===== src/rtl/coil_drive_stage.sv =====
// coil_drive_stage: H-bridge coil driver with break-before-make dead time, PWM chopping and sticky illegal-pattern fault
module coil_drive_stage #(
    parameter int DEAD_CYCLES = 4,
    parameter int PWM_BITS    = 8
) (
    input  logic                clk,
    input  logic                rst,
    input  logic [3:0]          phase_in,
    input  logic                enable,
    input  logic [PWM_BITS-1:0] duty,
    input  logic                clear_fault,
    output logic [3:0]          coil_out,
    output logic                busy,
    output logic                fault
);
    localparam int CW = (DEAD_CYCLES < 2) ? 1 : $clog2(DEAD_CYCLES + 1);
    localparam logic [CW-1:0] DEAD_LOAD = CW'(DEAD_CYCLES);

    typedef enum logic [1:0] {RUN, DEAD, FAULT} state_t;

    state_t              r_state, w_state_n;
    logic [3:0]          r_phase_q, r_cur_pat, r_on_mask;
    logic [3:0]          w_cur_pat_n, w_on_mask_n, w_drive;
    logic [CW-1:0]       r_dead_cnt, w_dead_cnt_n;
    logic [PWM_BITS-1:0] r_pwm_cnt;
    logic                w_illegal, w_change, w_pwm_on;

    assign w_illegal = (r_phase_q[3] & r_phase_q[1]) | (r_phase_q[2] & r_phase_q[0]);
    assign w_change  = r_phase_q != r_cur_pat;
    assign w_pwm_on  = r_pwm_cnt < duty;
    assign busy      = r_state == DEAD;
    assign fault     = r_state == FAULT;

    // Coils only held off in DEAD are those newly energised since the last settled pattern
    always_comb begin
        w_drive = (r_state == RUN)  ? r_cur_pat :
                  (r_state == DEAD) ? (r_cur_pat & r_on_mask) : 4'b0000;
    end

    always_comb begin
        w_state_n    = r_state;
        w_cur_pat_n  = r_cur_pat;
        w_on_mask_n  = r_on_mask;
        w_dead_cnt_n = r_dead_cnt;
        case (r_state)
            RUN: begin
                if (w_illegal) begin
                    w_state_n = FAULT;
                end else if (w_change) begin
                    w_on_mask_n  = r_cur_pat & r_phase_q;
                    w_cur_pat_n  = r_phase_q;
                    w_dead_cnt_n = DEAD_LOAD;
                    w_state_n    = (DEAD_CYCLES == 0) ? RUN : DEAD;
                end
            end
            DEAD: begin
                if (w_illegal) begin
                    w_state_n = FAULT;
                end else if (w_change) begin
                    w_on_mask_n  = r_on_mask & r_phase_q;
                    w_cur_pat_n  = r_phase_q;
                    w_dead_cnt_n = DEAD_LOAD;
                end else begin
                    w_dead_cnt_n = r_dead_cnt - 1'b1;
                    w_state_n    = (r_dead_cnt == CW'(1)) ? RUN : DEAD;
                end
            end
            default: begin
                if (clear_fault && !w_illegal) begin
                    w_cur_pat_n  = r_phase_q;
                    w_on_mask_n  = 4'b0000;
                    w_dead_cnt_n = DEAD_LOAD;
                    w_state_n    = (DEAD_CYCLES == 0) ? RUN : DEAD;
                end
            end
        endcase
    end

    always_ff @(posedge clk) begin
        if (rst) begin
            r_state    <= RUN;
            r_phase_q  <= 4'b0000;
            r_cur_pat  <= 4'b0000;
            r_on_mask  <= 4'b0000;
            r_dead_cnt <= '0;
            r_pwm_cnt  <= '0;
            coil_out   <= 4'b0000;
        end else begin
            r_state    <= w_state_n;
            r_phase_q  <= phase_in;
            r_cur_pat  <= w_cur_pat_n;
            r_on_mask  <= w_on_mask_n;
            r_dead_cnt <= w_dead_cnt_n;
            r_pwm_cnt  <= r_pwm_cnt + 1'b1;
            coil_out   <= w_drive & {4{w_pwm_on & enable}};
        end
    end
endmodule

===== config.mk =====
export PLATFORM = ihp-sg13g2
export DESIGN_NAME = coil_drive_stage
export DESIGN_NICKNAME = d
export VERILOG_FILES = /design/src/rtl/coil_drive_stage.sv
export SDC_FILE = /design/constraint.sdc
export NUM_CORES = 1
export LEC_CHECK = 0
export BUFFER_PORTS_ARGS = -buffer_cell sg13g2_buf_4
export CORE_MARGIN = 18
export CORE_UTILIZATION = 56
export DETAILED_ROUTE_END_ITERATION = 10
export HOLD_SLACK_MARGIN = 0.05
export PLACE_DENSITY_LB_ADDON = 0.05
export SYNTH_ARGS = -nofsm -noshare
export SYNTH_HDL_FRONTEND = slang
export SYNTH_SLANG_ARGS = --single-unit

===== constraint.sdc =====
create_clock -name clk -period 1.3 [get_ports clk]
set_input_delay 0.26 -clock clk [delete_from_list [all_inputs] [get_ports clk]]
set_output_delay 0.26 -clock clk [all_outputs]
set_load 0.01 [all_outputs]

* Yosys cells after proc, flatten, opt, wreduce, memory -nomap -nowiden *
Cells that the tools add are included.

cells by class
  add/sub/neg operators = 2
  order comparisons = 1
  eq/ne operators = 12
  muxes and demuxes = 25
  bitwise gates (word level) = 8
  reduce and logical (&&, ||, !) cells = 10

operators with widths
  operator                                          count
  two-way mux 4 bit                                 11
  AND 4 bit                                         4
  two-way mux 3 bit                                 5
  two-way mux 2 bit                                 5
  adder 8 x 1 -> 8 bit, second input constant       1
  less-than comparator 8 bit                        1
  != test 2 bit, second input constant              4
  one-hot mux 4 bit (2 select lines)                1
  != test 3 bit, second input constant              2
  one-hot mux 3 bit (2 select lines)                1
  AND reduction 3 bit                               2
  AND reduction 5 bit                               1
  != test 2 x 1 -> 1 bit, second input constant     2
  != test 4 bit                                     1
  one-hot mux 2 bit (2 select lines)                1
  AND reduction 4 bit                               1
  AND 1 bit                                         3
  == test 3 x 1 -> 1 bit, second input constant     1
  nonzero test 3 bit                                1
  subtractor 3 x 1 -> 3 bit, second input constant  1
  == test 2 x 1 -> 1 bit, second input constant     1
  == test 2 bit, second input constant              1
  zero test 2 bit                                   1
  nonzero test 2 bit                                1
  5 further kinds                                   5

storage, ports and cells
  flip-flop bits (word level) = 29
  output and inout bits = 6
  word-level logic and storage cells = 65

* Logic depth before layout (Yosys ltp) *
Gate-level depths: netlist of run 1.

  word-level depth = 6
  mapped depth = 6

* Worst setup path before layout of run 1 *
OpenSTA, ideal clock, no wires.

  kind = reg2reg
  from = register r_phase_q[3]
  to = register r_dead_cnt[2]
  library setup time = 126 ps
  arrival time = 1025 ps
  data required time = 1174 ps
  setup slack = 148 ps
  cell stages (with the launch flop) = 6
  path buffers = 0
  cell sequence = dfrbpq_1 > xnor2_1 > nand4_1 > nor3_1 > mux2_1 > a21oi_1

on the way
  word-level cells in the longest chain between the ends = 6
  elaborated cells between the ends (all ways) = 13

ends and longest elaborated chain
  item                                  line  source
  start: declaration                    22    logic [3:0] r_phase_q, r_cur_pat, r_on_mask;
  start signal: assignment              90    r_phase_q <= phase_in;
  AND 1 bit                             28    assign w_illegal = (r_phase_q[3] & r_phase_q[1]) | (r_phase_q[2] & r_phase_q[0]);
  OR 1 bit                              28
  zero test 1 bit                       69    if (clear_fault && !w_illegal) begin
  logical AND 1 bit                     69
  nonzero test 3 bit (no source line)   n/a
  AND reduction 4 bit (no source line)  n/a
  end signal: assignment                93    r_dead_cnt <= w_dead_cnt_n;
  end: declaration                      24    logic [CW-1:0] r_dead_cnt, w_dead_cnt_n;

Several ways; a longest one is shown, not always the timed one. The select of a mux whose other input is x is not followed.
A chain may end at the register's enable or synchronous reset.

* Worst setup path in the final report of run 1 *
  from = register r_phase_q[3]
  to = register r_on_mask[0]

on the way
  word-level cells in the longest chain between the ends = 6
  elaborated cells between the ends (all ways) = 11

ends and longest elaborated chain
  item                                      line  source
  AND 1 bit                                 28
  OR 1 bit                                  28
  zero test 1 bit                           69
  logical AND 1 bit                         69
  nonzero test 3 bit (no source line)       n/a
  AND reduction 5 bit (no source line) (*)  n/a
  end signal: assignment                    92    r_on_mask <= w_on_mask_n;
  end: declaration                          22

Mark *: on every way between the ends. The rest lies on a longest branch, timed or not.

==> out/results.tsv, run 1 <==
stage	metric	value	unit
layout	utilization	76.01	%
clock_network	cts_buffer_depth	2	
global_routing	overflow	0	
power	power.leakage	81.69	nW
setup_path	worstSetupEndpointType	flop	
placement	dp_hpwl	3.503	mm
global_routing	groute.usage.overall	6.191	%
detailed_routing	vias	1277	
synthesis	synth_area_per_cell	16.50	um2
setup_path	startpoint_type	flop	
clock_network	clk_pin_slew	50	ps
sta	relSlewSlack	91.30	%
sta	fmax	812.4	MHz
clock_network	clkLatencyLatePin	230	ps
clock_network	cts-buffers-inserted	9	
global_routing	grt_pass1_vias	1220	
power	ir_drop	3.846	mV
synthesis	yosysWarningCount	1	
sta	drv_fanout	0	
power	swShare	17.96	%
synthesis	syn-cell-area	2656	um2
sta	setup_viol_count_final	0	
layout	nFillCells	202	
clock_network	htree_levels	3	
synthesis	synth_top_area_share	53.49	%
clock_network	cts_root_buffer	buf_2	
detailed_routing	vias_per_cell	5.576	
detailed_routing	drc_errors	0	
sta	tns	0	ps
global_routing	grt_first_pass_wirelength	7.315	mm
setup_path	r2r-start	r_phase_q[3]	
min_path	min_from	phase_in[3]	
global_routing	grt_start_max_net_pins	9	
sta	hold_violations	0	
floorplan	die_y	104.9	um
power	power.switching	0.0003242	W
layout	num_antenna_cells	0	
placement	port_buffers	21	
power	total_power	0.001805	W
setup_path	r2r_setup_slack	70	ps
layout	area.sequential	1421	um2
placement	gp_congestion	0.4794	
setup_path	reg2reg_to	r_on_mask[0]	
setup_path	worstPathMaxFanout	5	
power	pwr_density_cell	542.1	nW/um2
sta	clock_skew	10.04	ps
detailed_routing	antenna_left	0	
detailed_routing	drt_wl_total	4.633	mm
status	status	finished clean	
power	seq_power_share	70.4	%
detailed_routing	detail_route.iter0.violations	84	
sta	worstMarginPinSlew	218.2	ps
floorplan	core_region_area	4380	um2
detailed_routing	metal3_length	1.875	mm
detailed_routing	wl_metal4	252	um
power	power_frac_comb	10.6	%
setup_path	worstPathRequired	1400	ps
sta	final.period_utilization	94.69	%
synthesis	synth_seq_cells	29	
layout	multi_input_area	1154	um2
synthesis	syn_inst	161	
detailed_routing	firstDrtPassIters	4	
layout	synthToLayoutAreaGrowth	25.34	%
min_path	hp-class	in -> reg	
min_path	hold_depth	2	
synthesis	ys_seq_area_share	53.49	%
power	intPower	0.001481	W
floorplan	nWellTaps	0	
detailed_routing	wl_metal2	2.491	mm
floorplan	die_w	104.9	um
layout	layout-drive-gt1-share	15.72	%
sta	slew_viol_final	0	
clock_network	cts_tree	built	
placement	pre_cts_slack	6.013	ps
run	cap_violations	0	
floorplan	dieArea	11000	um2
min_path	hold_end	r_phase_q[3]	
sta	fin_crit	1231	ps
clock_network	cts.sinks	29	
power	p_clk_share	19.0	%
synthesis	synth_cell_types	25	
synthesis	synthTopCellsByArea	dfrbpq_1 (53%), a21oi_1 (4.8%), o21ai_1 (4.8%)	
sta	finalWorstSetupSlack	69.07	ps
global_routing	antenna_found_initial	0	
floorplan	ioPinCount	22	
layout	nets	244	
setup_path	arrival	1330	ps
synthesis	yosys.area.top_type	dfrbpq_1	
floorplan	rows	17	
setup_path	rr_worst_depth	6	
detailed_routing	wire_per_inst	20.23	um
setup_path	path_class	reg -> reg	
floorplan	initial_core_util	60.65	%
[cell type report]
cell class | count | area share [%]
Clock buffer | 9 | 2.452
Tie cell | 29 | 6.322
Multi-Input combinational cell | 117 | 34.66
Inverter | 11 | 1.798
Timing Repair Buffer | 31 | 11.61
Sequential cell | 29 | 42.67
Clock inverter | 3 | 0.4905
[registers in the layout, summed over array words and instances, names as in the netlist]
register    count
r_on_mask       4
r_state         2
coil_out        4
r_dead_cnt      3
r_cur_pat       4
r_phase_q       4
r_pwm_cnt       8
[critical path, stage by stage, from the launching register on]
cell and delay [ps]:
dfrbpq_1 200, buf_1 110, a22oi_1 200, and2_1 180
and4_2 220, a22oi_1 80, o21ai_1 110
[cell usage after synthesis]
| master | instances |
|---|---|
| a21o_1 | 1 |
| a21oi_1 | 14 |
| a221oi_1 | 2 |
| a22oi_1 | 4 |
| and2_1 | 2 |
| and4_2 | 2 |
| buf_1 | 3 |
| dfrbpq_1 | 29 |
| inv_1 | 11 |
| mux2_1 | 2 |
| nand2_1 | 17 |
| nand2b_1 | 4 |
| nand3_1 | 9 |
| nand3b_1 | 1 |
| nand4_1 | 2 |
| nor2_1 | 14 |
| nor2b_1 | 11 |
| nor3_1 | 3 |
| o21ai_1 | 14 |
| or3_1 | 1 |
| or3_2 | 1 |
| or4_1 | 1 |
| tiehi | 1 |
| xnor2_1 | 8 |
| xor2_1 | 4 |
[logic make-up (layout without fill, tap and decap cells)]
| logic type | after synthesis | count (layout) | share of synthesized area [%] |
|---|---|---|---|
| AO/OA/AOI/OAI | 35 | 35 | 12.77 |
| XOR/XNOR | 12 | 12 | 6.558 |
| buffers and inverters | 14 | 54 | 3.074 |
| flip-flops | 29 | 29 | 53.49 |
| multiplexers | 2 | 2 | 1.366 |
| other | 1 | 29 | 0.2732 |
| AND/OR/NAND/NOR | 68 | 68 | 22.47 |
[timing repair]
item / in CTS / in global routing
setup buffers: 2 / 1
hold buffers: 0 / 0
pin swaps: 1 / 1
endpoints found under the setup margin: 4 / 3
gates resized for setup: 1 / 0
[worst max path at each step]
stage | to | slack, ps | cells after the start | startpoint
finish | r_on_mask[0] | 70 | 6 | r_phase_q[3]
global route | r_on_mask[0] | -20 | 6 | r_phase_q[3]
CTS | r_on_mask[0] | 70 | 6 | r_cur_pat[0]
detailed placement | r_on_mask[0] | 6 | 5 | r_cur_pat[0]
global placement | r_dead_cnt[2] | 70 | 5 | r_phase_q[1]
floorplan | r_dead_cnt[2] | 150 | 5 | r_phase_q[3]
[metal layers]
metal | global-route usage [%] | up-vias | part of all wire, %
Metal2 | 16.76 | 543 | 54
Metal5 | 0 | - | 0.32
Metal4 | 0.08913 | 2 | 5.4
Metal3 | 8.942 | 58 | 40
Metal1 | - | 674 | -
[power by group through the flow]
stage	Clock [W]	Combinational [W]	Sequential, W
after floorplan	0	0.000113	0.00128
after global placement	0	0.000171	0.00128
after detailed placement	0	0.000178	0.00128
after CTS	0.000352	0.000185	0.00127
after global routing	0.000396	0.000212	0.00127
final	0.000343	0.000192	0.00127
[cell usage in the layout (no fill, tap or decap)]
cell type / count
and2_1: 2
nand4_1: 2
or3_1: 1
nand3_1: 9
nand2_1: 17
nor3_2: 1
o21ai_1: 14
nand3b_1: 1
xor2_1: 4
a22oi_1: 4
nand2b_1: 4
and4_2: 2
nor3_1: 2
nor2_1: 14
buf_4: 22
buf_2: 10
or3_2: 1
buf_1: 8
or4_1: 1
a21o_1: 1
a21oi_1: 14
inv_1: 14
a221oi_1: 2
tiehi: 29
xnor2_1: 8
dfrbpq_1: 29
mux2_1: 2
nor2b_1: 11
[metrics by stage]
stage	cells	instance area [um2]	hold WS, ps
2_1_floorplan	189	2859	277.3
3_3_place_gp	214	3193	294.2
3_5_place_dp	214	3193	295.8
4_1_cts	228	3315	170.9
5_1_grt	229	3329	148.3
6_report	229	3329	182.5
Note: power is estimated with default switching activity, not from simulation.
==> inputs of run 2 (changes only) <==
SETUP_SLACK_MARGIN = 0.4   (was not set)
==> run 2 against run 1 <==
Sequential cell count is the same. Global-route usage grew 1.1 points. Cell count grew 15%. Critical path type unchanged.
==> out/results.tsv, run 2 (synthesis gave the netlist of run 1 again) <==
stage	metric	value	unit
status	status	finished clean	
setup_path	startpoint_type	flop	
min_path	hp-class	in -> reg	
floorplan	initial_core_util	60.65	%
power	p_clk_share	19.9	%
setup_path	reg2reg_to	r_dead_cnt[2]	
detailed_routing	wl_metal4	490	um
layout	synthToLayoutAreaGrowth	37.70	%
power	pwr_density_cell	518.2	nW/um2
sta	setup_viol_count_final	0	
power	power_frac_comb	13.0	%
sta	worstMarginPinSlew	218.1	ps
layout	design_area	3658	um2
power	seq_power_share	67.1	%
clock_network	cts_root_buffer	buf_2	
layout	largest_register_ffs	8	
power	power.switching	0.0003529	W
detailed_routing	wl_metal2	3.111	mm
setup_path	worstPathMaxFanout	5	
global_routing	grt_pass1_vias	1348	
setup_path	worstSetupEndpointType	flop	
global_routing	antenna_found_initial	0	
detailed_routing	antenna_left	0	
clock_network	cts-buffers-inserted	9	
layout	regMostFlops	r_pwm_cnt	
power	power.leakage	69.40	nW
clock_network	clk_pin_slew	60	ps
clock_network	cts_buffer_depth	2	
power	ir_drop	6.956	mV
floorplan	die_w	104.9	um
global_routing	grt_start_max_net_pins	9	
layout	num_antenna_cells	0	
floorplan	rows	17	
min_path	min_from	phase_in[1]	
layout	nFillCells	171	
power	intPower	0.001542	W
floorplan	die_y	104.9	um
min_path	hold_end	r_phase_q[1]	
setup_path	r2r_setup_slack	100	ps
layout	nets	275	
sta	fin_crit	1205	ps
detailed_routing	firstDrtPassIters	4	
floorplan	dieArea	11000	um2
clock_network	cts.sinks	29	
global_routing	overflow	0	
setup_path	worstPathRequired	1410	ps
layout	layout-drive-gt1-share	24.71	%
sta	slew_viol_final	0	
setup_path	rr_worst_depth	8	
layout	layout_common_cells	buf_1 (32), tiehi (29), buf_2 (20), buf_4 (20), dfrbpq_1 (17)	
detailed_routing	wire_per_inst	21.24	um
placement	port_buffers	21	
sta	final.period_utilization	92.69	%
placement	gp_congestion	0.4726	
placement	place_area	3208	um2
sta	hold_violations	0	
power	total_power	0.001895	W
power	swShare	18.62	%
setup_path	arrival	1310	ps
setup_path	path_class	reg -> reg	
sta	clock_skew	9.977	ps
global_routing	grt_first_pass_wirelength	8.539	mm
setup_path	r2r-start	r_cur_pat[0]	
floorplan	ioPinCount	22	
detailed_routing	vias_per_cell	5.418	
sta	drv_fanout	0	
detailed_routing	detail_route.iter0.violations	104	
floorplan	nWellTaps	0	
placement	dp_hpwl	3.407	mm
floorplan	core_region_area	4380	um2
run	cap_violations	0	
sta	rsz0062_at_grt	true	
min_path	hold_depth	2	
detailed_routing	vias	1425	
global_routing	groute.usage.overall	7.313	%
detailed_routing	drt_wl_total	5.585	mm
detailed_routing	drc_errors	0	
clock_network	cts_tree	built	
clock_network	clkLatencyLatePin	240	ps
detailed_routing	metal3_length	1.958	mm
sta	fmax	829.9	MHz
clock_network	cts_hold_buf	0	
layout	layout_commonest_cell	buf_1	
sta	relSlewSlack	91.30	%
clock_network	htree_levels	3	
[run 2: cell types whose count changed in the layout (fill, tap and decap cells not counted), sizes merged]
cell,before,now
buf,40,74
[run 2: layout make-up]
class                   count  area (um2)  area share (%)
clock buffers              12       103.4           2.827
clock inverters             3       16.33          0.4464
inverters                  11       67.13           1.835
multi-input cells         117        1170           31.99
flip-flops and latches     29        1442           39.43
tie cells                  29       210.5           5.754
repair buffers             62       647.7           17.71
[run 2: worst max-delay path, cell delays in order (launching register included)]
cell      delay, ps
dfrbpq_2        210
xnor2_1         110
nand4_1         190
buf_2           130
o21ai_1          80
buf_2           110
buf_2            90
and2_1           90
a21oi_1          50
[run 2: worst max-delay path by stage]
| stage | startpoint | to | cells past startpoint |
|---|---|---|---|
| after floorplan | r_phase_q[2] | r_on_mask[0] | 5 |
| after global placement | r_cur_pat[3] | r_on_mask[0] | 5 |
| after detailed placement | r_phase_q[2] | r_on_mask[1] | 5 |
| after CTS | r_phase_q[2] | r_dead_cnt[2] | 8 |
| after global routing | r_cur_pat[0] | r_dead_cnt[2] | 8 |
| final | r_cur_pat[0] | r_dead_cnt[2] | 8 |
[run 2: power by group through the flow]
stage	Clock, W	Combinational, W	Sequential [W]
2_1_floorplan	0	0.000113	0.00128
3_3_place_gp	0	0.000169	0.00129
3_5_place_dp	0	0.000174	0.00129
4_1_cts	0.000385	0.000223	0.00127
5_1_grt	0.000429	0.000272	0.00127
6_report	0.000378	0.000246	0.00127
[run 2: repair_timing]
item,in CTS,in global routing
setup buffers,28,7
setup endpoints to repair,20,23
pin swaps,13,9
gates resized for setup,18,7
[run 2: layer usage]
metal   part of all wire (%)  track usage, %
Metal4                   8.8          0.3565
Metal3                    35           9.409
Metal2                    56           21.08
Metal5                  0.45               0
[run 2: metrics by stage]
stage	hold slack (ps)	util (%)	setup TNS, ps	instances	setup WS, ps
floorplan	275.1	-	0	189	168.7
global placement	296.8	73.24	0	213	114.8
detailed placement	300.7	73.24	0	213	19.14
CTS	167.7	82.02	0	256	226.2
global route	142.3	83.51	-17.83	263	-12.20
finish	173.3	83.51	0	263	95.09
==> inputs of run 3 (changes only) <==
REMOVE_ABC_BUFFERS = 1   (was not set)
==> run 3 against run 2 <==
Wire length is 8.3% higher. Clock power decreased by 6.6%. Sequential cell count unchanged. Via count is 4.4% higher. Final area grew 1.8%. Sequential power barely moved. Power is 0.12% lower. Worst hold slack got worse by 9.8 ps. Clock skew rose by 4.1 ps. Largest cell class unchanged. Highest routed layer is now Metal4.
==> out/results.tsv, run 3 (synthesis gave the netlist of run 1 again) <==
stage	metric	value	unit
detailed_routing	wire_per_inst	23.18	um
detailed_routing	detail_route.iter0.violations	174	
layout	regMostFlops	r_pwm_cnt	
setup_path	worstSetupEndpointType	flop	
setup_path	crit_chain	xnor2_1, nand4_1, buf_2, nor3_2, buf_2, o21ai_1, a21oi_1	
floorplan	die_y	104.9	um
placement	gp_congestion	0.4905	
sta	final.period_utilization	89.67	%
detailed_routing	wl_metal4	693	um
detailed_routing	drt_wl_total	6.051	mm
power	ir_drop	4.512	mV
detailed_routing	vias	1488	
layout	design_area	3723	um2
setup_path	startpoint	r_phase_q[1]	
detailed_routing	antenna_left	0	
sta	setup_viol_count_final	0	
layout	largest_register_ffs	8	
setup_path	worstPathRequired	1410	ps
run	cap_violations	0	
global_routing	groute.usage.overall	7.562	%
clock_network	cts_hold_buf	0	
detailed_routing	metal3_length	2.275	mm
placement	port_buffers	21	
power	pwr_density_cell	508.5	nW/um2
setup_path	path_class	reg -> reg	
global_routing	grt_first_pass_wirelength	8.877	mm
clock_network	cts-buffers-inserted	9	
global_routing	overflow	0	
sta	slew_viol_final	0	
sta	clock_skew	14.07	ps
min_path	min_from	rst	
detailed_routing	drc_errors	0	
layout	nets	276	
detailed_routing	wl_metal2	3.082	mm
detailed_routing	firstDrtPassIters	4	
floorplan	dieArea	11000	um2
floorplan	ioPinCount	22	
layout	layout_commonest_cell	buf_1	
layout	synthToLayoutAreaGrowth	40.16	%
setup_path	cp_top_family	simple AND/OR/NAND/NOR gates	
setup_path	critPathMaxStageDelay	220	ps
clock_network	clkLatencyLatePin	230	ps
power	total_power	0.001893	W
floorplan	nWellTaps	0	
sta	hold_violations	0	
status	status	finished clean	
global_routing	antenna_found_initial	0	
layout	num_antenna_cells	0	
sta	drv_fanout	0	
clock_network	clk_pin_slew	60	ps
min_path	hp-class	in -> reg	
sta	worstMarginPinSlew	223.2	ps
clock_network	cts_buffer_depth	2	
placement	pre_cts_slack	138.2	ps
sta	finalWorstSetupSlack	134.3	ps
clock_network	cts_root_buffer	buf_2	
sta	tns	0	ps
setup_path	r2r-start	r_phase_q[1]	
floorplan	initial_core_util	60.65	%
global_routing	grt_pass1_vias	1416	
power	power.leakage	72.10	nW
clock_network	cts.sinks	29	
sta	fin_crit	1166	ps
setup_path	startpoint_type	flop	
setup_path	cp_num_buf_inv	2	
sta	relSlewSlack	91.10	%
floorplan	die_w	104.9	um
layout	layout_common_cells	buf_1 (30), tiehi (29), buf_4 (20), buf_2 (18), dfrbpq_1 (15)	
placement	place_area	3193	um2
setup_path	cpMostUsedCell	buf_2	
sta	fmax	857.9	MHz
setup_path	slowest_stage	dfrbpq_2	
detailed_routing	vias_per_cell	5.701	
floorplan	core_region_area	4380	um2
setup_path	worstPathMaxFanout	4	
global_routing	grt_start_max_net_pins	9	
layout	layout-drive-gt1-share	29.12	%
placement	dp_hpwl	3.416	mm
setup_path	arrival	1280	ps
layout	nFillCells	145	
sta	rsz0062_at_grt	true	
floorplan	rows	17	
clock_network	htree_levels	3	
clock_network	cts_tree	built	
## run 3: changes by cell type in the layout (fill, tap and decap cells not counted), sizes merged
cell,before,now
buf,74,72
## run 3: per-stage QoR
step                      cells  utilization (%)  hold WS, ps
final                       261            85.00        163.5
after CTS                   249            81.07        160.9
after detailed placement    214            72.91        302.7
after global routing        261            85.00        129.8
after floorplan             186                -        277.0
after global placement      214            72.91        294.0
## run 3: per-layer routing
| layer | share of wire [%] | up-vias | GRT usage [%] |
|---|---|---|---|
| Metal1 | - | 741 | - |
| Metal2 | 51 | 634 | 20.99 |
| Metal3 | 38 | 113 | 10.48 |
| Metal4 | 11 | 0 | 0.1783 |
| Metal5 | 0 | - | 0 |
## run 3: path summary, 6_finish.rpt
path                        end  slack, ps  cells past startpoint
setup / recovery  r_dead_cnt[1]        130                      7
setup reg to reg  r_dead_cnt[1]        130                      7
hold / removal    r_dead_cnt[2]        160                      2
hold reg to reg    r_on_mask[2]        310                      2
## run 3: area by class of cell
class                   instances  area [um2]  share of cell area, %
repair buffers                 63       684.0                  18.37
inverters                      11       70.76                  1.901
tie cells                      29       210.5                  5.653
clock inverters                 3       16.33                 0.4386
flip-flops and latches         29        1446                  38.84
multi-input cells             117        1214                  32.60
clock buffers                   9       81.65                  2.193
## run 3: where the power goes
| part | internal [W] | switching [W] |
|---|---|---|
| logic | 0.000131 | 0.000135 |
| clock network | 0.000142 | 0.000211 |
| registers | 0.00125 | 0.0000224 |
| total | 0.00153 | 0.000368 |
## run 3: what timing repair did
item                                    in CTS  in global routing
setup buffers                               23                 12
endpoints found under the hold margin        0                  0
endpoints found under the setup margin      20                 22
gates resized for setup                     30                 16
pin swaps                                   14                 15
